[src/rtl/trans_pkg.sv]
// Shared constants and FSM encoding for the transaction-layer egress reader.
package trans_pkg;

    localparam int unsigned DEF_DATA_SIZE = 12;
    localparam int unsigned DEF_IDX_SIZE  = 3;
    localparam int unsigned DEF_CNT_SIZE  = 6;
    localparam int unsigned NUM_CH        = 4;
    // Counter-select index that returns the all-channel total.
    localparam int unsigned IDX_TOTAL     = 4;

    typedef enum logic [1:0] {
        ST_RESET   = 2'd0,
        ST_IDLE    = 2'd1,
        ST_POP     = 2'd2,
        ST_CAPTURE = 2'd3
    } state_t;

endpackage

[src/rtl/trans_reader_if.sv]
// FIFO pop/valid side, merged output stream and counter-read port of trans_reader.
interface trans_reader_if #(
    parameter int unsigned DATA_SIZE = trans_pkg::DEF_DATA_SIZE,
    parameter int unsigned IDX_SIZE  = trans_pkg::DEF_IDX_SIZE,
    parameter int unsigned CNT_SIZE  = trans_pkg::DEF_CNT_SIZE
) ();

    logic                 init;
    logic                 fifo_empty0, fifo_empty1, fifo_empty2, fifo_empty3;
    logic [DATA_SIZE-1:0] data_in0, data_in1, data_in2, data_in3;
    logic                 valid_in0, valid_in1, valid_in2, valid_in3;
    logic                 pop0, pop1, pop2, pop3;
    logic [DATA_SIZE-1:0] data_out;
    logic [1:0]           chan_out;
    logic                 valid_out;
    logic                 sink_ready;
    logic                 req;
    logic [IDX_SIZE-1:0]  idx;
    logic [CNT_SIZE-1:0]  cnt_out;
    logic                 cnt_valid;
    logic                 err;

    modport master (
        input  init,
        input  fifo_empty0, fifo_empty1, fifo_empty2, fifo_empty3,
        input  data_in0, data_in1, data_in2, data_in3,
        input  valid_in0, valid_in1, valid_in2, valid_in3,
        input  sink_ready, req, idx,
        output pop0, pop1, pop2, pop3,
        output data_out, chan_out, valid_out,
        output cnt_out, cnt_valid, err
    );

    modport slave (
        output init,
        output fifo_empty0, fifo_empty1, fifo_empty2, fifo_empty3,
        output data_in0, data_in1, data_in2, data_in3,
        output valid_in0, valid_in1, valid_in2, valid_in3,
        output sink_ready, req, idx,
        input  pop0, pop1, pop2, pop3,
        input  data_out, chan_out, valid_out,
        input  cnt_out, cnt_valid, err
    );

endinterface

[src/rtl/rr_select.sv]
// Combinational 4-way round-robin picker: first requester after 'last', modulo 4.
module rr_select (
    input  logic [3:0] req,
    input  logic [1:0] last,
    output logic [1:0] grant,
    output logic       any
);

    logic [1:0] cand;

    // Walk offsets from farthest to nearest so the nearest requester wins.
    always_comb begin
        grant = last;
        cand  = last;
        for (int i = 4; i >= 1; i--) begin
            cand = last + 2'(i);
            if (req[cand]) grant = cand;
        end
    end

    assign any = |req;

endmodule

[src/rtl/trans_reader.sv]
// Round-robin drain of four destination FIFOs into one channel-tagged valid/ready
// stream, with per-channel and total delivered-word counters.
module trans_reader
    import trans_pkg::*;
#(
    parameter int unsigned DATA_SIZE = DEF_DATA_SIZE,
    parameter int unsigned IDX_SIZE  = DEF_IDX_SIZE,
    parameter int unsigned CNT_SIZE  = DEF_CNT_SIZE
) (
    input logic            clk,
    input logic            reset_L,
    trans_reader_if.master bus
);

    logic [NUM_CH-1:0]    nonempty;
    logic [NUM_CH-1:0]    vin;
    logic [DATA_SIZE-1:0] din [NUM_CH];

    assign nonempty = ~{bus.fifo_empty3, bus.fifo_empty2, bus.fifo_empty1, bus.fifo_empty0};
    assign vin      = {bus.valid_in3, bus.valid_in2, bus.valid_in1, bus.valid_in0};
    assign din[0]   = bus.data_in0;
    assign din[1]   = bus.data_in1;
    assign din[2]   = bus.data_in2;
    assign din[3]   = bus.data_in3;

    state_t               state, state_nx;
    logic [1:0]           rr_last, rr_last_nx;
    logic [1:0]           sel, sel_nx;
    logic [NUM_CH-1:0]    pop, pop_nx;
    logic                 valid_q, valid_nx;
    logic [DATA_SIZE-1:0] data_q, data_nx;
    logic [1:0]           chan_q, chan_nx;
    logic                 err_q, err_nx;
    logic [CNT_SIZE-1:0]  cnt_out_q, cnt_out_nx;
    logic                 cnt_valid_q, cnt_valid_nx;
    logic [CNT_SIZE-1:0]  cnt [NUM_CH];
    logic [CNT_SIZE-1:0]  total;
    logic [1:0]           grant;
    logic                 any;
    logic                 handshake;

    assign handshake = valid_q && bus.sink_ready;

    rr_select u_rr (
        .req   (nonempty),
        .last  (rr_last),
        .grant (grant),
        .any   (any)
    );

    // Next-state and next-output logic.
    always_comb begin
        state_nx     = state;
        rr_last_nx   = rr_last;
        sel_nx       = sel;
        pop_nx       = '0;
        valid_nx     = valid_q && !bus.sink_ready;
        data_nx      = data_q;
        chan_nx      = chan_q;
        err_nx       = err_q;
        cnt_out_nx   = cnt_out_q;
        cnt_valid_nx = 1'b0;

        case (state)
            ST_RESET: begin
                if (bus.init) state_nx = ST_IDLE;
            end
            ST_IDLE: begin
                // A slot being accepted this edge counts as free.
                if (any && (!valid_q || bus.sink_ready)) begin
                    pop_nx[grant] = 1'b1;
                    sel_nx        = grant;
                    rr_last_nx    = grant;
                    state_nx      = ST_POP;
                end
            end
            ST_POP: begin
                state_nx = ST_CAPTURE;
            end
            ST_CAPTURE: begin
                state_nx = ST_IDLE;
                if (vin[sel]) begin
                    data_nx  = din[sel];
                    chan_nx  = sel;
                    valid_nx = 1'b1;
                end else begin
                    err_nx = 1'b1;
                end
            end
            default: state_nx = ST_RESET;
        endcase

        if (state != ST_RESET && bus.req) begin
            if (bus.idx < IDX_SIZE'(IDX_TOTAL)) begin
                cnt_out_nx   = cnt[bus.idx[1:0]];
                cnt_valid_nx = 1'b1;
            end else if (bus.idx == IDX_SIZE'(IDX_TOTAL)) begin
                cnt_out_nx   = total;
                cnt_valid_nx = 1'b1;
            end else begin
                cnt_out_nx = '0;
            end
        end
    end

    always_ff @(posedge clk or negedge reset_L) begin
        if (!reset_L) begin
            state       <= ST_RESET;
            rr_last     <= 2'd3;
            sel         <= 2'd0;
            pop         <= '0;
            valid_q     <= 1'b0;
            data_q      <= '0;
            chan_q      <= 2'd0;
            err_q       <= 1'b0;
            cnt_out_q   <= '0;
            cnt_valid_q <= 1'b0;
        end else begin
            state       <= state_nx;
            rr_last     <= rr_last_nx;
            sel         <= sel_nx;
            pop         <= pop_nx;
            valid_q     <= valid_nx;
            data_q      <= data_nx;
            chan_q      <= chan_nx;
            err_q       <= err_nx;
            cnt_out_q   <= cnt_out_nx;
            cnt_valid_q <= cnt_valid_nx;
        end
    end

    // Delivered-word counters advance on each accepted handshake; wrap silently.
    always_ff @(posedge clk or negedge reset_L) begin
        if (!reset_L) begin
            for (int k = 0; k < int'(NUM_CH); k++) cnt[k] <= '0;
            total <= '0;
        end else if (handshake) begin
            cnt[chan_q] <= cnt[chan_q] + CNT_SIZE'(1);
            total       <= total + CNT_SIZE'(1);
        end
    end

    assign bus.pop0      = pop[0];
    assign bus.pop1      = pop[1];
    assign bus.pop2      = pop[2];
    assign bus.pop3      = pop[3];
    assign bus.data_out  = data_q;
    assign bus.chan_out  = chan_q;
    assign bus.valid_out = valid_q;
    assign bus.cnt_out   = cnt_out_q;
    assign bus.cnt_valid = cnt_valid_q;
    assign bus.err       = err_q;

endmodule

[src/flat_wrapper.sv]
// flat-port wrapper written by rule: the top's interface ports become plain ports
module trans_reader_flat import trans_pkg::*;
#(
    parameter int unsigned DATA_SIZE = DEF_DATA_SIZE,
    parameter int unsigned IDX_SIZE  = DEF_IDX_SIZE,
    parameter int unsigned CNT_SIZE  = DEF_CNT_SIZE
)
  (clk, reset_L, bus_init, bus_fifo_empty0, bus_fifo_empty1, bus_fifo_empty2, bus_fifo_empty3, bus_data_in0, bus_data_in1, bus_data_in2, bus_data_in3, bus_valid_in0, bus_valid_in1, bus_valid_in2, bus_valid_in3, bus_sink_ready, bus_req, bus_idx, bus_pop0, bus_pop1, bus_pop2, bus_pop3, bus_data_out, bus_chan_out, bus_valid_out, bus_cnt_out, bus_cnt_valid, bus_err);
  trans_reader_if #(.DATA_SIZE(DATA_SIZE), .IDX_SIZE(IDX_SIZE), .CNT_SIZE(CNT_SIZE)) bus_i ();
  input logic clk;
  input logic reset_L;
  input wire logic [$bits(bus_i.init)-1:0] bus_init;
  input wire logic [$bits(bus_i.fifo_empty0)-1:0] bus_fifo_empty0;
  input wire logic [$bits(bus_i.fifo_empty1)-1:0] bus_fifo_empty1;
  input wire logic [$bits(bus_i.fifo_empty2)-1:0] bus_fifo_empty2;
  input wire logic [$bits(bus_i.fifo_empty3)-1:0] bus_fifo_empty3;
  input wire logic [$bits(bus_i.data_in0)-1:0] bus_data_in0;
  input wire logic [$bits(bus_i.data_in1)-1:0] bus_data_in1;
  input wire logic [$bits(bus_i.data_in2)-1:0] bus_data_in2;
  input wire logic [$bits(bus_i.data_in3)-1:0] bus_data_in3;
  input wire logic [$bits(bus_i.valid_in0)-1:0] bus_valid_in0;
  input wire logic [$bits(bus_i.valid_in1)-1:0] bus_valid_in1;
  input wire logic [$bits(bus_i.valid_in2)-1:0] bus_valid_in2;
  input wire logic [$bits(bus_i.valid_in3)-1:0] bus_valid_in3;
  input wire logic [$bits(bus_i.sink_ready)-1:0] bus_sink_ready;
  input wire logic [$bits(bus_i.req)-1:0] bus_req;
  input wire logic [$bits(bus_i.idx)-1:0] bus_idx;
  output wire logic [$bits(bus_i.pop0)-1:0] bus_pop0;
  output wire logic [$bits(bus_i.pop1)-1:0] bus_pop1;
  output wire logic [$bits(bus_i.pop2)-1:0] bus_pop2;
  output wire logic [$bits(bus_i.pop3)-1:0] bus_pop3;
  output wire logic [$bits(bus_i.data_out)-1:0] bus_data_out;
  output wire logic [$bits(bus_i.chan_out)-1:0] bus_chan_out;
  output wire logic [$bits(bus_i.valid_out)-1:0] bus_valid_out;
  output wire logic [$bits(bus_i.cnt_out)-1:0] bus_cnt_out;
  output wire logic [$bits(bus_i.cnt_valid)-1:0] bus_cnt_valid;
  output wire logic [$bits(bus_i.err)-1:0] bus_err;
  assign bus_i.init = bus_init;
  assign bus_i.fifo_empty0 = bus_fifo_empty0;
  assign bus_i.fifo_empty1 = bus_fifo_empty1;
  assign bus_i.fifo_empty2 = bus_fifo_empty2;
  assign bus_i.fifo_empty3 = bus_fifo_empty3;
  assign bus_i.data_in0 = bus_data_in0;
  assign bus_i.data_in1 = bus_data_in1;
  assign bus_i.data_in2 = bus_data_in2;
  assign bus_i.data_in3 = bus_data_in3;
  assign bus_i.valid_in0 = bus_valid_in0;
  assign bus_i.valid_in1 = bus_valid_in1;
  assign bus_i.valid_in2 = bus_valid_in2;
  assign bus_i.valid_in3 = bus_valid_in3;
  assign bus_i.sink_ready = bus_sink_ready;
  assign bus_i.req = bus_req;
  assign bus_i.idx = bus_idx;
  assign bus_pop0 = bus_i.pop0;
  assign bus_pop1 = bus_i.pop1;
  assign bus_pop2 = bus_i.pop2;
  assign bus_pop3 = bus_i.pop3;
  assign bus_data_out = bus_i.data_out;
  assign bus_chan_out = bus_i.chan_out;
  assign bus_valid_out = bus_i.valid_out;
  assign bus_cnt_out = bus_i.cnt_out;
  assign bus_cnt_valid = bus_i.cnt_valid;
  assign bus_err = bus_i.err;
  trans_reader #(.DATA_SIZE(DATA_SIZE), .IDX_SIZE(IDX_SIZE), .CNT_SIZE(CNT_SIZE)) u_core (.clk(clk), .reset_L(reset_L), .bus(bus_i));
endmodule
[config.mk]
export PLATFORM = ihp-sg13g2
export DESIGN_NAME = trans_reader_flat
export DESIGN_NICKNAME = d
export VERILOG_FILES = /design/src/rtl/trans_pkg.sv /design/src/rtl/trans_reader_if.sv /design/src/rtl/rr_select.sv /design/src/rtl/trans_reader.sv /design/src/flat_wrapper.sv
export SDC_FILE = /design/constraint.sdc
export NUM_CORES = 1
export LEC_CHECK = 0
export BUFFER_PORTS_ARGS = -buffer_cell sg13g2_buf_2
export CAP_MARGIN = 20
export CORE_MARGIN = 17
export CORE_UTILIZATION = 30
export CTS_CLUSTER_SIZE = 6
export DETAILED_ROUTE_END_ITERATION = 10
export GPL_ROUTABILITY_DRIVEN = 0
export PLACE_DENSITY = 0.5
export SKIP_LAST_GASP = 1
export SLEW_MARGIN = 20
export SYNTH_ARGS = -nofsm -noshare
export SYNTH_HDL_FRONTEND = slang
export SYNTH_SLANG_ARGS = --single-unit
[constraint.sdc]
create_clock -name clk -period 1.25 [get_ports clk]
set_clock_uncertainty 0.1 [all_clocks]
set_input_delay 0.125 -clock clk [delete_from_list [all_inputs] [get_ports clk]]
set_output_delay 0.125 -clock clk [all_outputs]
set_load 0.01 [all_outputs]
# Word-level counts from Yosys, hierarchy flattened
# Cells that the tools add are included.
dict set report word_totals {
  register_bits 63
  inputBits 64
  word_cells 95
  out_inout_bits 27
}
dict set report op_classes {
  n_addsub 5
  n_eq_ne 6
  muxes 37
  order_cmp 11
  reduce_logical 16
  n_bitwise 5
}
# operator count
set op_table {}
lappend op_table {{2-to-1 mux 6 bit} 7}
lappend op_table {{binary-select mux 12 bit (select 2 bit)} 1}
lappend op_table {{binary-select mux 6 bit (select 2 bit)} 2}
lappend op_table {{bitwise mux 24 bit} 1}
lappend op_table {{2-to-1 mux 12 bit} 2}
lappend op_table {{< comparator 2 x 3 -> 1 bit (second input constant)} 5}
lappend op_table {{adder 6 x 1 -> 6 bit (second input constant)} 2}
lappend op_table {{demux 6 bit (select 2 bit)} 1}
lappend op_table {{2-to-1 mux 1 bit} 10}
lappend op_table {{2-to-1 mux 2 bit} 5}
lappend op_table {{greater-or-equal comparator 3 bit (second input constant)} 3}
lappend op_table {{inverter 2 -> 3 bit} 3}
lappend op_table {{binary-select mux 1 bit (select 2 bit)} 4}
lappend op_table {{2-to-1 mux 4 bit} 2}
lappend op_table {{one-hot mux 2 bit (4 select lines)} 1}
lappend op_table {{AND reduction 2 bit} 4}
lappend op_table {{logical AND 1 bit} 6}
lappend op_table {{adder 2 bit (second input constant)} 2}
lappend op_table {{== test 2 bit (second input constant)} 2}
lappend op_table {{inverter 4 bit} 1}
lappend op_table {{OR reduction 4 bit} 1}
lappend op_table {{== test 3 bit (second input constant)} 1}
lappend op_table {{< comparator 3 x 1 -> 1 bit (second input constant)} 1}
lappend op_table {{< comparator 3 bit (second input constant)} 1}
lappend op_table {{11 further kinds} 12}

# Logic depth before layout (Yosys ltp)
# Gate-level depths: netlist of the first run.
dict set report depth {
  word_depth 12
  mapped_depth 6
  mapped_depth_nobuf 4
}

# By module
# From an unflattened synthesis of the first run, not the netlist that was laid out.
dict set report unflattened {
  hier_cells 282
  hier_area_um2 5947.3
}
# mod area_per_inst_um2 cells_per_inst seq_area_each_um2 instances
set by_module_without_submodules {}
lappend by_module_without_submodules {trans_reader 5795.0 267 3086.3 1}
lappend by_module_without_submodules {rr_select 152.4 15 0.0 1}

# Least setup slack after synthesis of the first run
# OpenSTA, ideal clock, no wires.
dict set report synth_path {
  path_type {reg-to-reg}
  startpoint {register u_core.chan_q[0], in the netlist u_core.bus.chan_out[0]}
  endpoint {register u_core.cnt[10] in the netlist's numbering}
  path_slack_ns -0.030
  path_stages_with_launch 7
  n_path_buf 2
  required_time_ns 1.021
  setup_time_ns 0.129
  t_arrival_ns 1.051
  synth_period_minus_slack_ns 1.280
  path_cell_list {dfrbpq_1 -> buf_16 -> mux4_1 -> nand4_1 -> buf_4 -> xor2_1 -> a21oi_1}
}
dict set report synth_between {
  elab_chain_cells 6
  elab_cells_between_ends 11
  cone_classes {1 x add/sub; 2 x order compare; 6 x mux; 1 x bitwise; 1 x reduce/logical}
}
# element line_no
set synth_lines {}
lappend synth_lines {{from (decl)} trans_reader.sv:32} ;# logic [1:0] chan_q, chan_nx;
lappend synth_lines {{from (signal assigned)} trans_reader.sv:125} ;# chan_q <= chan_nx;
lappend synth_lines {{inverter 2 -> 3 bit (not written as such) *} trans_reader.sv:138} ;# cnt[chan_q] <= cnt[chan_q] + CNT_SIZE'(1);
lappend synth_lines {{binary-select mux 6 bit (select 2 bit), or another cell as far along} trans_reader.sv:138}
lappend synth_lines {{2-to-1 mux 6 bit (not written as such) or logical AND 1 bit (tied branches)} trans_reader.sv:138}
lappend synth_lines {{2-to-1 mux 6 bit (not written as such)} trans_reader.sv:138}
lappend synth_lines {{adder 6 x 1 -> 6 bit or demux 6 bit (select 2 bit) (tied branches)} trans_reader.sv:138}
lappend synth_lines {{bitwise mux 24 bit *} trans_reader.sv:138}
lappend synth_lines {{to (signal, indexed assignment)} trans_reader.sv:138}
lappend synth_lines {{to (decl)} trans_reader.sv:36} ;# logic [CNT_SIZE-1:0] cnt [NUM_CH];
# Mark *: on every way between the ends. The rest lies on a longest branch, timed or not. The select of a mux whose other input is x is not followed.
# A chain may end at the register's enable or synchronous reset.

# Worst setup path after layout of the first run
dict set report layout_path {
  startpoint {register u_core.chan_q[0], in the netlist u_core.bus.chan_out[0]}
  endpoint {register u_core.cnt[22] in the netlist's numbering}
}
# Same word-level chain as after synthesis.

==> run_results.csv, run 1 <==
group,metric,value,unit
floorplanning,die_x,175,um
power,p_leak,754,nW
setup_path,endpoint_kind,"register",
sta,tightest_slew,0.235,ns
setup_path,ff2ff_path_depth,6,
setup_path,crit_slowest_cell,"mux4_1",
drt,vias_per_cell,5.78,
drt,finalWirelength,12.2,mm
logic_synthesis,ys_seq_elements,63,
cells_and_area,regArea,0.00309,mm2
power,clkPwrFrac,26.7,%
global_route,grt_pass1_vias,2730,
power,swShare,24.9,%
logic_synthesis,synth_top_cell_area_share,52.0,%
setup_path,reg2reg_from,"u_core.bus.chan_out[0]",
setup_path,worst_ep_arrival_time,1.32,ns
global_route,antenna_found_initial,0,
cells_and_area,fin_area,0.00800,mm2
sta,finalCritPeriodShare,100,%
drt,via_count,2487,
cells_and_area,nNetsFinal,481,
power,p_switching,2.62,mW
clock_network,tritoncts,"built",
power,power_frac_comb,31.3,%
placement,dp_cells,391,
logic_synthesis,syn-cell-area,0.00593,mm2
logic_synthesis,syn_avg_cell_area,21.9,um2
cells_and_area,antennaDiodeCount,0,
placement,hpwl,9.48,mm
setup_path,worstPathMaxFanout,6,
setup_path,crit_end,"u_core.cnt[22]",
clock_network,root_buffer,"buf_8",
setup_path,setup.worst_path.start,"u_core.bus.chan_out[0]",
logic_synthesis,ys_types,30,
clock_network,cts_buffers,17,
setup_path,worst_ep_required_time,1.32,ns
cells_and_area,area_growth,34.9,%
run,maxCapViolCount,0,
drt,routedWlPerCell,28.4,um
power,seq_power_share,42.1,%
floorplanning,fp.dieH,175,um
clock_network,ctsLongestPathBuffers,2,
global_route,grt-ovfl-total,0,
cells_and_area,fin_util,42.0,%
sta,drv_fanout,1,
power,power.internal,7.91,mW
power,ir_drop,12.1,mV
clock_network,cts.clk_slew.worst_paths,0.03,ns
cells_and_area,drive_gt1_share,31.6,%
logic_synthesis,synth.largest_area_cell,"dfrbpq_1",
drt,drc,0,
global_route,grt_pass1_wl,19.0,mm
sta,max_freq,800,MHz
sta,maxSlewHeadroom,90.6,%
drt,drt_iter0_drc,108,
logic_synthesis,syn_nets,335,
setup_path,crit_family,"multiplexers",
drt,antenna_left,0,
setup_path,path_cells,"mux4_1 -> nand4_1 -> buf_4 -> xor2_1 -> buf_2 -> a21oi_1",
power,power.density,1320,mW/mm2
floorplanning,rows,36,
logic_synthesis,yosys-top-cells-count,"dfrbpq_1, mux4_1, nand2_1, nor2_1",
setup_path,crit_path_start_kind,"register",
placement,placed_cell_area,0.00701,mm2
cells_and_area,stdcell_count,430,
logic_synthesis,synth.most_common_cell,"dfrbpq_1",
logic_synthesis,ys.flop_type,"dfrbpq_1",
global_route,grtUsageTotal,5.62,%
sta,final-max-slew-violation-count,0,
floorplanning,tap_cells,0,
hold_path,hp-class,"input pin to register",
sta,finalWorstSetupSlack,-0.0000956,ns
setup_path,reg2reg_slack,-0.0001,ns
setup_path,crit_buf_inv,2,
hold_path,hold_start,"bus_valid_in1",
sta,finalSetupViolCount,1,
outcome,violations,"max-fanout violations, negative setup slack",
logic_synthesis,synth_area_leaders,"dfrbpq_1, mux4_1, mux2_1, o21ai_1, a21oi_1",
sta,rsz0062_at_grt,"true",
placement,io_buffers,90,
floorplanning,start_util,31.1,%
floorplanning,boundaryPins,91,
setup_path,cp.depth,6,
outcome,status,"finished with violations",
clock_network,cts.sinks,63,
clock_network,h-tree-depth,4,
drt,drt_pass1_iterations,4,
cells_and_area,multiInputGateArea,0.00261,mm2
logic_synthesis,synth_cells,271,
logic_synthesis,ys_seq_area_share,52.0,%
setup_path,reg2reg_to,"u_core.cnt[22]",
clock_network,clock_latency,0.29,ns
global_route,grt_start_max_net_pins,17,
sta,fin_crit,1.25,ns
sta,hold_viol_final,0,
setup_path,critical_path_class,"register to register",
floorplanning,core-area,0.0191,mm2
logic_synthesis,yosys_warnings,1,
setup_path,max_stage_delay,0.24,ns
floorplanning,die_area,0.0305,mm2
cells_and_area,fillers,1158,
## metrics by stage
step                   TNS, ns  total power [mW]  hold slack, ns  worst slack (ns)
global placement             0              7.66           0.173            0.0228
global route            -0.215              11.1          0.0504           -0.0348
floorplan                    0              6.60          0.0999            0.0479
detailed placement     -0.0165              7.67           0.173           -0.0127
CTS                          0              10.6          0.0232          0.000472
finish              -0.0000956              10.5          0.0445        -0.0000956
## power by group through the flow
stage               combinational [mW]  clock (mW)  sequential [mW]
finish                            3.29        2.81             4.43
global route                      3.62        2.96             4.52
CTS                               3.28        2.87             4.44
detailed placement                3.22           0             4.45
global placement                  3.20           0             4.46
floorplan                         2.20           0             4.40
## final cells by class
type	count	share of cell area, %
sequential	63	38.6
multi-input combinational	180	32.6
timing repair buffer	144	17.4
clock buffer	31	10.6
inverter	11	0.748
clock inverter	1	0.0680
## cell families (layout without fill, tap and decap cells)
family / after synthesis / count (layout) / synth area share, %
AO/OA/AOI/OAI: 43 / 43 / 6.91
multiplexers: 45 / 45 / 22.2
buffers and inverters: 28 / 187 / 4.31
XOR/XNOR: 10 / 10 / 2.45
flip-flops: 63 / 63 / 52.0
AND/OR/NAND/NOR: 82 / 82 / 12.1
## cell usage in the layout, fill, tap and decap left out, types with 12 or more instances in the layout
| cell type | n |
|---|---|
| mux4_1 | 25 |
| dfrbpq_1 | 61 |
| buf_16 | 16 |
| nor2_1 | 19 |
| inv_1 | 12 |
| nand2_1 | 21 |
| nand3_1 | 12 |
| a21oi_1 | 17 |
| mux2_1 | 18 |
| buf_2 | 103 |
| o21ai_1 | 18 |
| buf_1 | 42 |
## repair_timing
item,4_1_cts,5_1_grt
setup buffers,2,2
hold endpoints to repair,8,0
resized for setup,1,6
hold buffers,5,0
setup endpoints to repair,4,21
pin swaps,3,2
## worst min path at each step
stage | to | slack [ns] | cells after the start
2_1_floorplan | u_core.bus.cnt_valid | 0.1 | 1
3_3_place_gp | u_core.bus.cnt_out[2] | 0.17 | 2
3_5_place_dp | u_core.total[5] | 0.17 | 1
4_1_cts | u_core.bus.err | 0.02 | 3
5_1_grt | u_core.bus.err | 0.05 | 3
6_report | u_core.bus.err | 0.04 | 3
## state kept, by name (all words and copies together) (netlist names)
register              count
u_core.bus.chan_out       2
u_core.bus.cnt_out        6
u_core.bus.cnt_valid      1
u_core.bus.data_out      12
u_core.bus.err            1
u_core.bus.valid_out      1
u_core.cnt               24
u_core.pop                4
u_core.rr_last            2
u_core.sel                2
u_core.state              2
u_core.total              6
## layer usage
metal	GRT usage [%]	vias up	wire length (um)	part of all wire [%]
Metal5	0	-	0	0
Metal4	0	0	28	0.23
Metal3	8.85	10	5270	43
Metal2	14.2	1098	6890	57
Metal1	-	1379	-	-
## worst register-to-register path, delay by kind of cell (launching register included)
family / cells / stage delay [ns]
flip-flops: 1 / 0.23
XOR/XNOR: 1 / 0.10
multiplexers: 1 / 0.24
buffers and inverters: 2 / 0.23
AND/OR/NAND/NOR: 1 / 0.14
AO/OA/AOI/OAI: 1 / 0.09
Power figures use the tool's default switching activity.
==> run 2: changes to the inputs <==
--- a/config.mk
+++ b/config.mk
@@ -7,6 +7,7 @@
 export LEC_CHECK = 0
 export BUFFER_PORTS_ARGS = -buffer_cell sg13g2_buf_2
 export CAP_MARGIN = 20
+export CORE_ASPECT_RATIO = 1.5
 export CORE_MARGIN = 17
 export CORE_UTILIZATION = 30
 export CTS_CLUSTER_SIZE = 6
==> constraint.sdc (replaced) <==
create_clock -name clk -period 1.25 [get_ports clk]
set_clock_uncertainty 0.1 [all_clocks]
set_input_delay 0.125 -clock clk [delete_from_list [all_inputs] [get_ports clk]]
set_output_delay 0.125 -clock clk [all_outputs]
set_load 0.1 [all_outputs]
==> run 2 against run 1 <==
  * Clock-buffer cell count stayed put
  * Final area shrank 0.63%
  * Setup slack better by 0.053 ns
  * First-iteration DRC count grew 31%
  * Via count up 1.4%
  * Highest routed layer unchanged
  * Critical path type unchanged
  * The run ends with max-fanout violations unresolved
  * Non-clock buffer count shrank 9
  * Core utilization decreased by 1.0 points
==> run_results.csv, run 2 (same netlist as run 1, synthesis figures left out) <==
group,metric,value,unit
clock_network,root_buffer,"buf_8",
sta,drv_fanout,1,
clock_network,cts_buffers,17,
clock_network,clock_latency,0.30,ns
global_route,grtUsageTotal,5.65,%
setup_path,endpoint_kind,"register",
floorplanning,boundaryPins,91,
setup_path,reg2reg_from,"u_core.bus.chan_out[0]",
cells_and_area,fillers,1188,
sta,tightest_slew,0.244,ns
power,power.density,1470,mW/mm2
sta,fin_crit,1.20,ns
sta,max_freq,835,MHz
power,ir_drop,18.3,mV
drt,antenna_left,0,
setup_path,crit_path_start_kind,"register",
floorplanning,rows,45,
cells_and_area,stdcell_count,421,
drt,vias_per_cell,5.99,
sta,finalCritPeriodShare,95.8,%
floorplanning,die_area,0.0307,mm2
floorplanning,die_x,149,um
setup_path,reg2reg_slack,0.05,ns
sta,finalSetupViolCount,0,
global_route,antenna_found_initial,0,
cells_and_area,largest_register_ff_count,24,
power,power_frac_comb,37.6,%
power,p_leak,776,nW
power,clkPwrFrac,23.9,%
setup_path,reg2reg_to,"u_core.cnt[14]",
floorplanning,tap_cells,0,
sta,rsz0062_at_grt,"true",
clock_network,cts.sinks,63,
floorplanning,core-area,0.0194,mm2
cells_and_area,nNetsFinal,472,
global_route,grt_pass1_wl,18.5,mm
power,p_switching,3.78,mW
setup_path,critical_path_class,"register to register",
floorplanning,start_util,30.5,%
drt,drt_iter0_drc,142,
placement,hpwl,9.68,mm
power,power.internal,7.89,mW
setup_path,crit_end,"u_core.cnt[14]",
outcome,status,"finished with violations",
power,seq_power_share,38.5,%
clock_network,tritoncts,"built",
sta,hold_viol_final,0,
sta,maxSlewHeadroom,90.3,%
setup_path,setup.worst_path.start,"u_core.bus.chan_out[0]",
drt,drt_pass1_iterations,4,
setup_path,worstPathMaxFanout,7,
cells_and_area,final_common_cell,"buf_2",
outcome,violations,"max-fanout violations",
cells_and_area,area_growth,34.0,%
global_route,grt-ovfl-total,0,
setup_path,worst_ep_arrival_time,1.26,ns
power,swShare,32.4,%
floorplanning,fp.dieH,206,um
cells_and_area,antennaDiodeCount,0,
drt,via_count,2523,
run,maxCapViolCount,0,
hold_path,hp-class,"input pin to register",
placement,dp_cells,380,
clock_network,cts.clk_slew.worst_paths,0.03,ns
cells_and_area,final_cell_mix,"buf_2, dfrbpq_1, buf_1",
clock_network,h-tree-depth,4,
sta,finalSetupTns,0,ns
setup_path,worst_ep_required_time,1.32,ns
clock_network,ctsLongestPathBuffers,2,
global_route,grt_start_max_net_pins,17,
cells_and_area,drive_gt1_share,32.5,%
drt,finalWirelength,12.3,mm
cells_and_area,top_register,"u_core.cnt",
drt,drc,0,
global_route,grt_pass1_vias,2622,
drt,routedWlPerCell,29.2,um
sta,final-max-slew-violation-count,0,
placement,io_buffers,90,
setup_path,ff2ff_path_depth,5,
[run 2: changes by cell type in the layout (fill, tap and decap cells not counted), sizes merged]
cell | previous run | this run
buf | 170 | 161
[run 2: timing repair]
action,in CTS,in global routing
setup buffers,0,4
setup endpoints to repair,0,22
hold buffers,5,0
hold endpoints to repair,8,0
gates resized for setup,0,10
[run 2: critical path: stages, from the launching register on]
cell	delay, ns
dfrbpq_2	0.26
mux4_1	0.27
buf_4	0.10
nand2_1	0.05
xor2_1	0.19
a21oi_1	0.11
[run 2: layout make-up]
cell class / instances / area [um2] / area share, %
clock buffer: 31 / 851 / 10.7
multi-input combinational: 180 / 2600 / 32.7
sequential: 63 / 3090 / 38.9
timing repair buffer: 135 / 1340 / 16.9
inverter: 11 / 59.9 / 0.753
clock inverter: 1 / 5.44 / 0.0685
[run 2: how the worst min path moves through the flow]
| stage | start | to | slack (ns) | cells after the start |
|---|---|---|---|---|
| 6_report | bus_valid_in1 | u_core.bus.err | 0.05 | 3 |
| 5_1_grt | bus_fifo_empty0 | u_core.pop[1] | 0.05 | 4 |
| 4_1_cts | bus_fifo_empty0 | u_core.pop[3] | 0.03 | 4 |
| 3_5_place_dp | bus_idx[2] | u_core.bus.cnt_valid | 0.17 | 2 |
| 3_3_place_gp | bus_idx[2] | u_core.bus.cnt_valid | 0.17 | 2 |
| 2_1_floorplan | bus_idx[2] | u_core.bus.cnt_valid | 0.1 | 1 |
[run 2: stage by stage]
step | hold WS [ns] | power [mW] | setup slack (ns) | utilization, % | instance area, um2
CTS | 0.0350 | 11.6 | 0.00267 | 40.5 | 7870
floorplan | 0.0999 | 7.83 | -0.128 | - | 5950
finish | 0.0542 | 11.7 | 0.0529 | 40.9 | 7950
global placement | 0.170 | 8.73 | 0.0396 | 35.6 | 6930
detailed placement | 0.172 | 8.77 | 0.00716 | 35.6 | 6930
global route | 0.0451 | 12.2 | -0.00302 | 40.9 | 7950
[run 2: power groups by stage]
stage | logic [mW] | clock network (mW) | registers, mW
6_report | 4.39 | 2.79 | 4.49
3_3_place_gp | 4.22 | 0 | 4.51
5_1_grt | 4.66 | 2.93 | 4.59
4_1_cts | 4.28 | 2.84 | 4.50
3_5_place_dp | 4.26 | 0 | 4.51
2_1_floorplan | 2.23 | 0 | 5.60
[run 2: layer usage]
layer | routed length (um) | track usage (%) | share of wire [%]
Metal2 | 6880 | 14.6 | 56
Metal3 | 5270 | 8.57 | 43
Metal4 | 128 | 0 | 1.0
Metal5 | 0 | 0 | 0
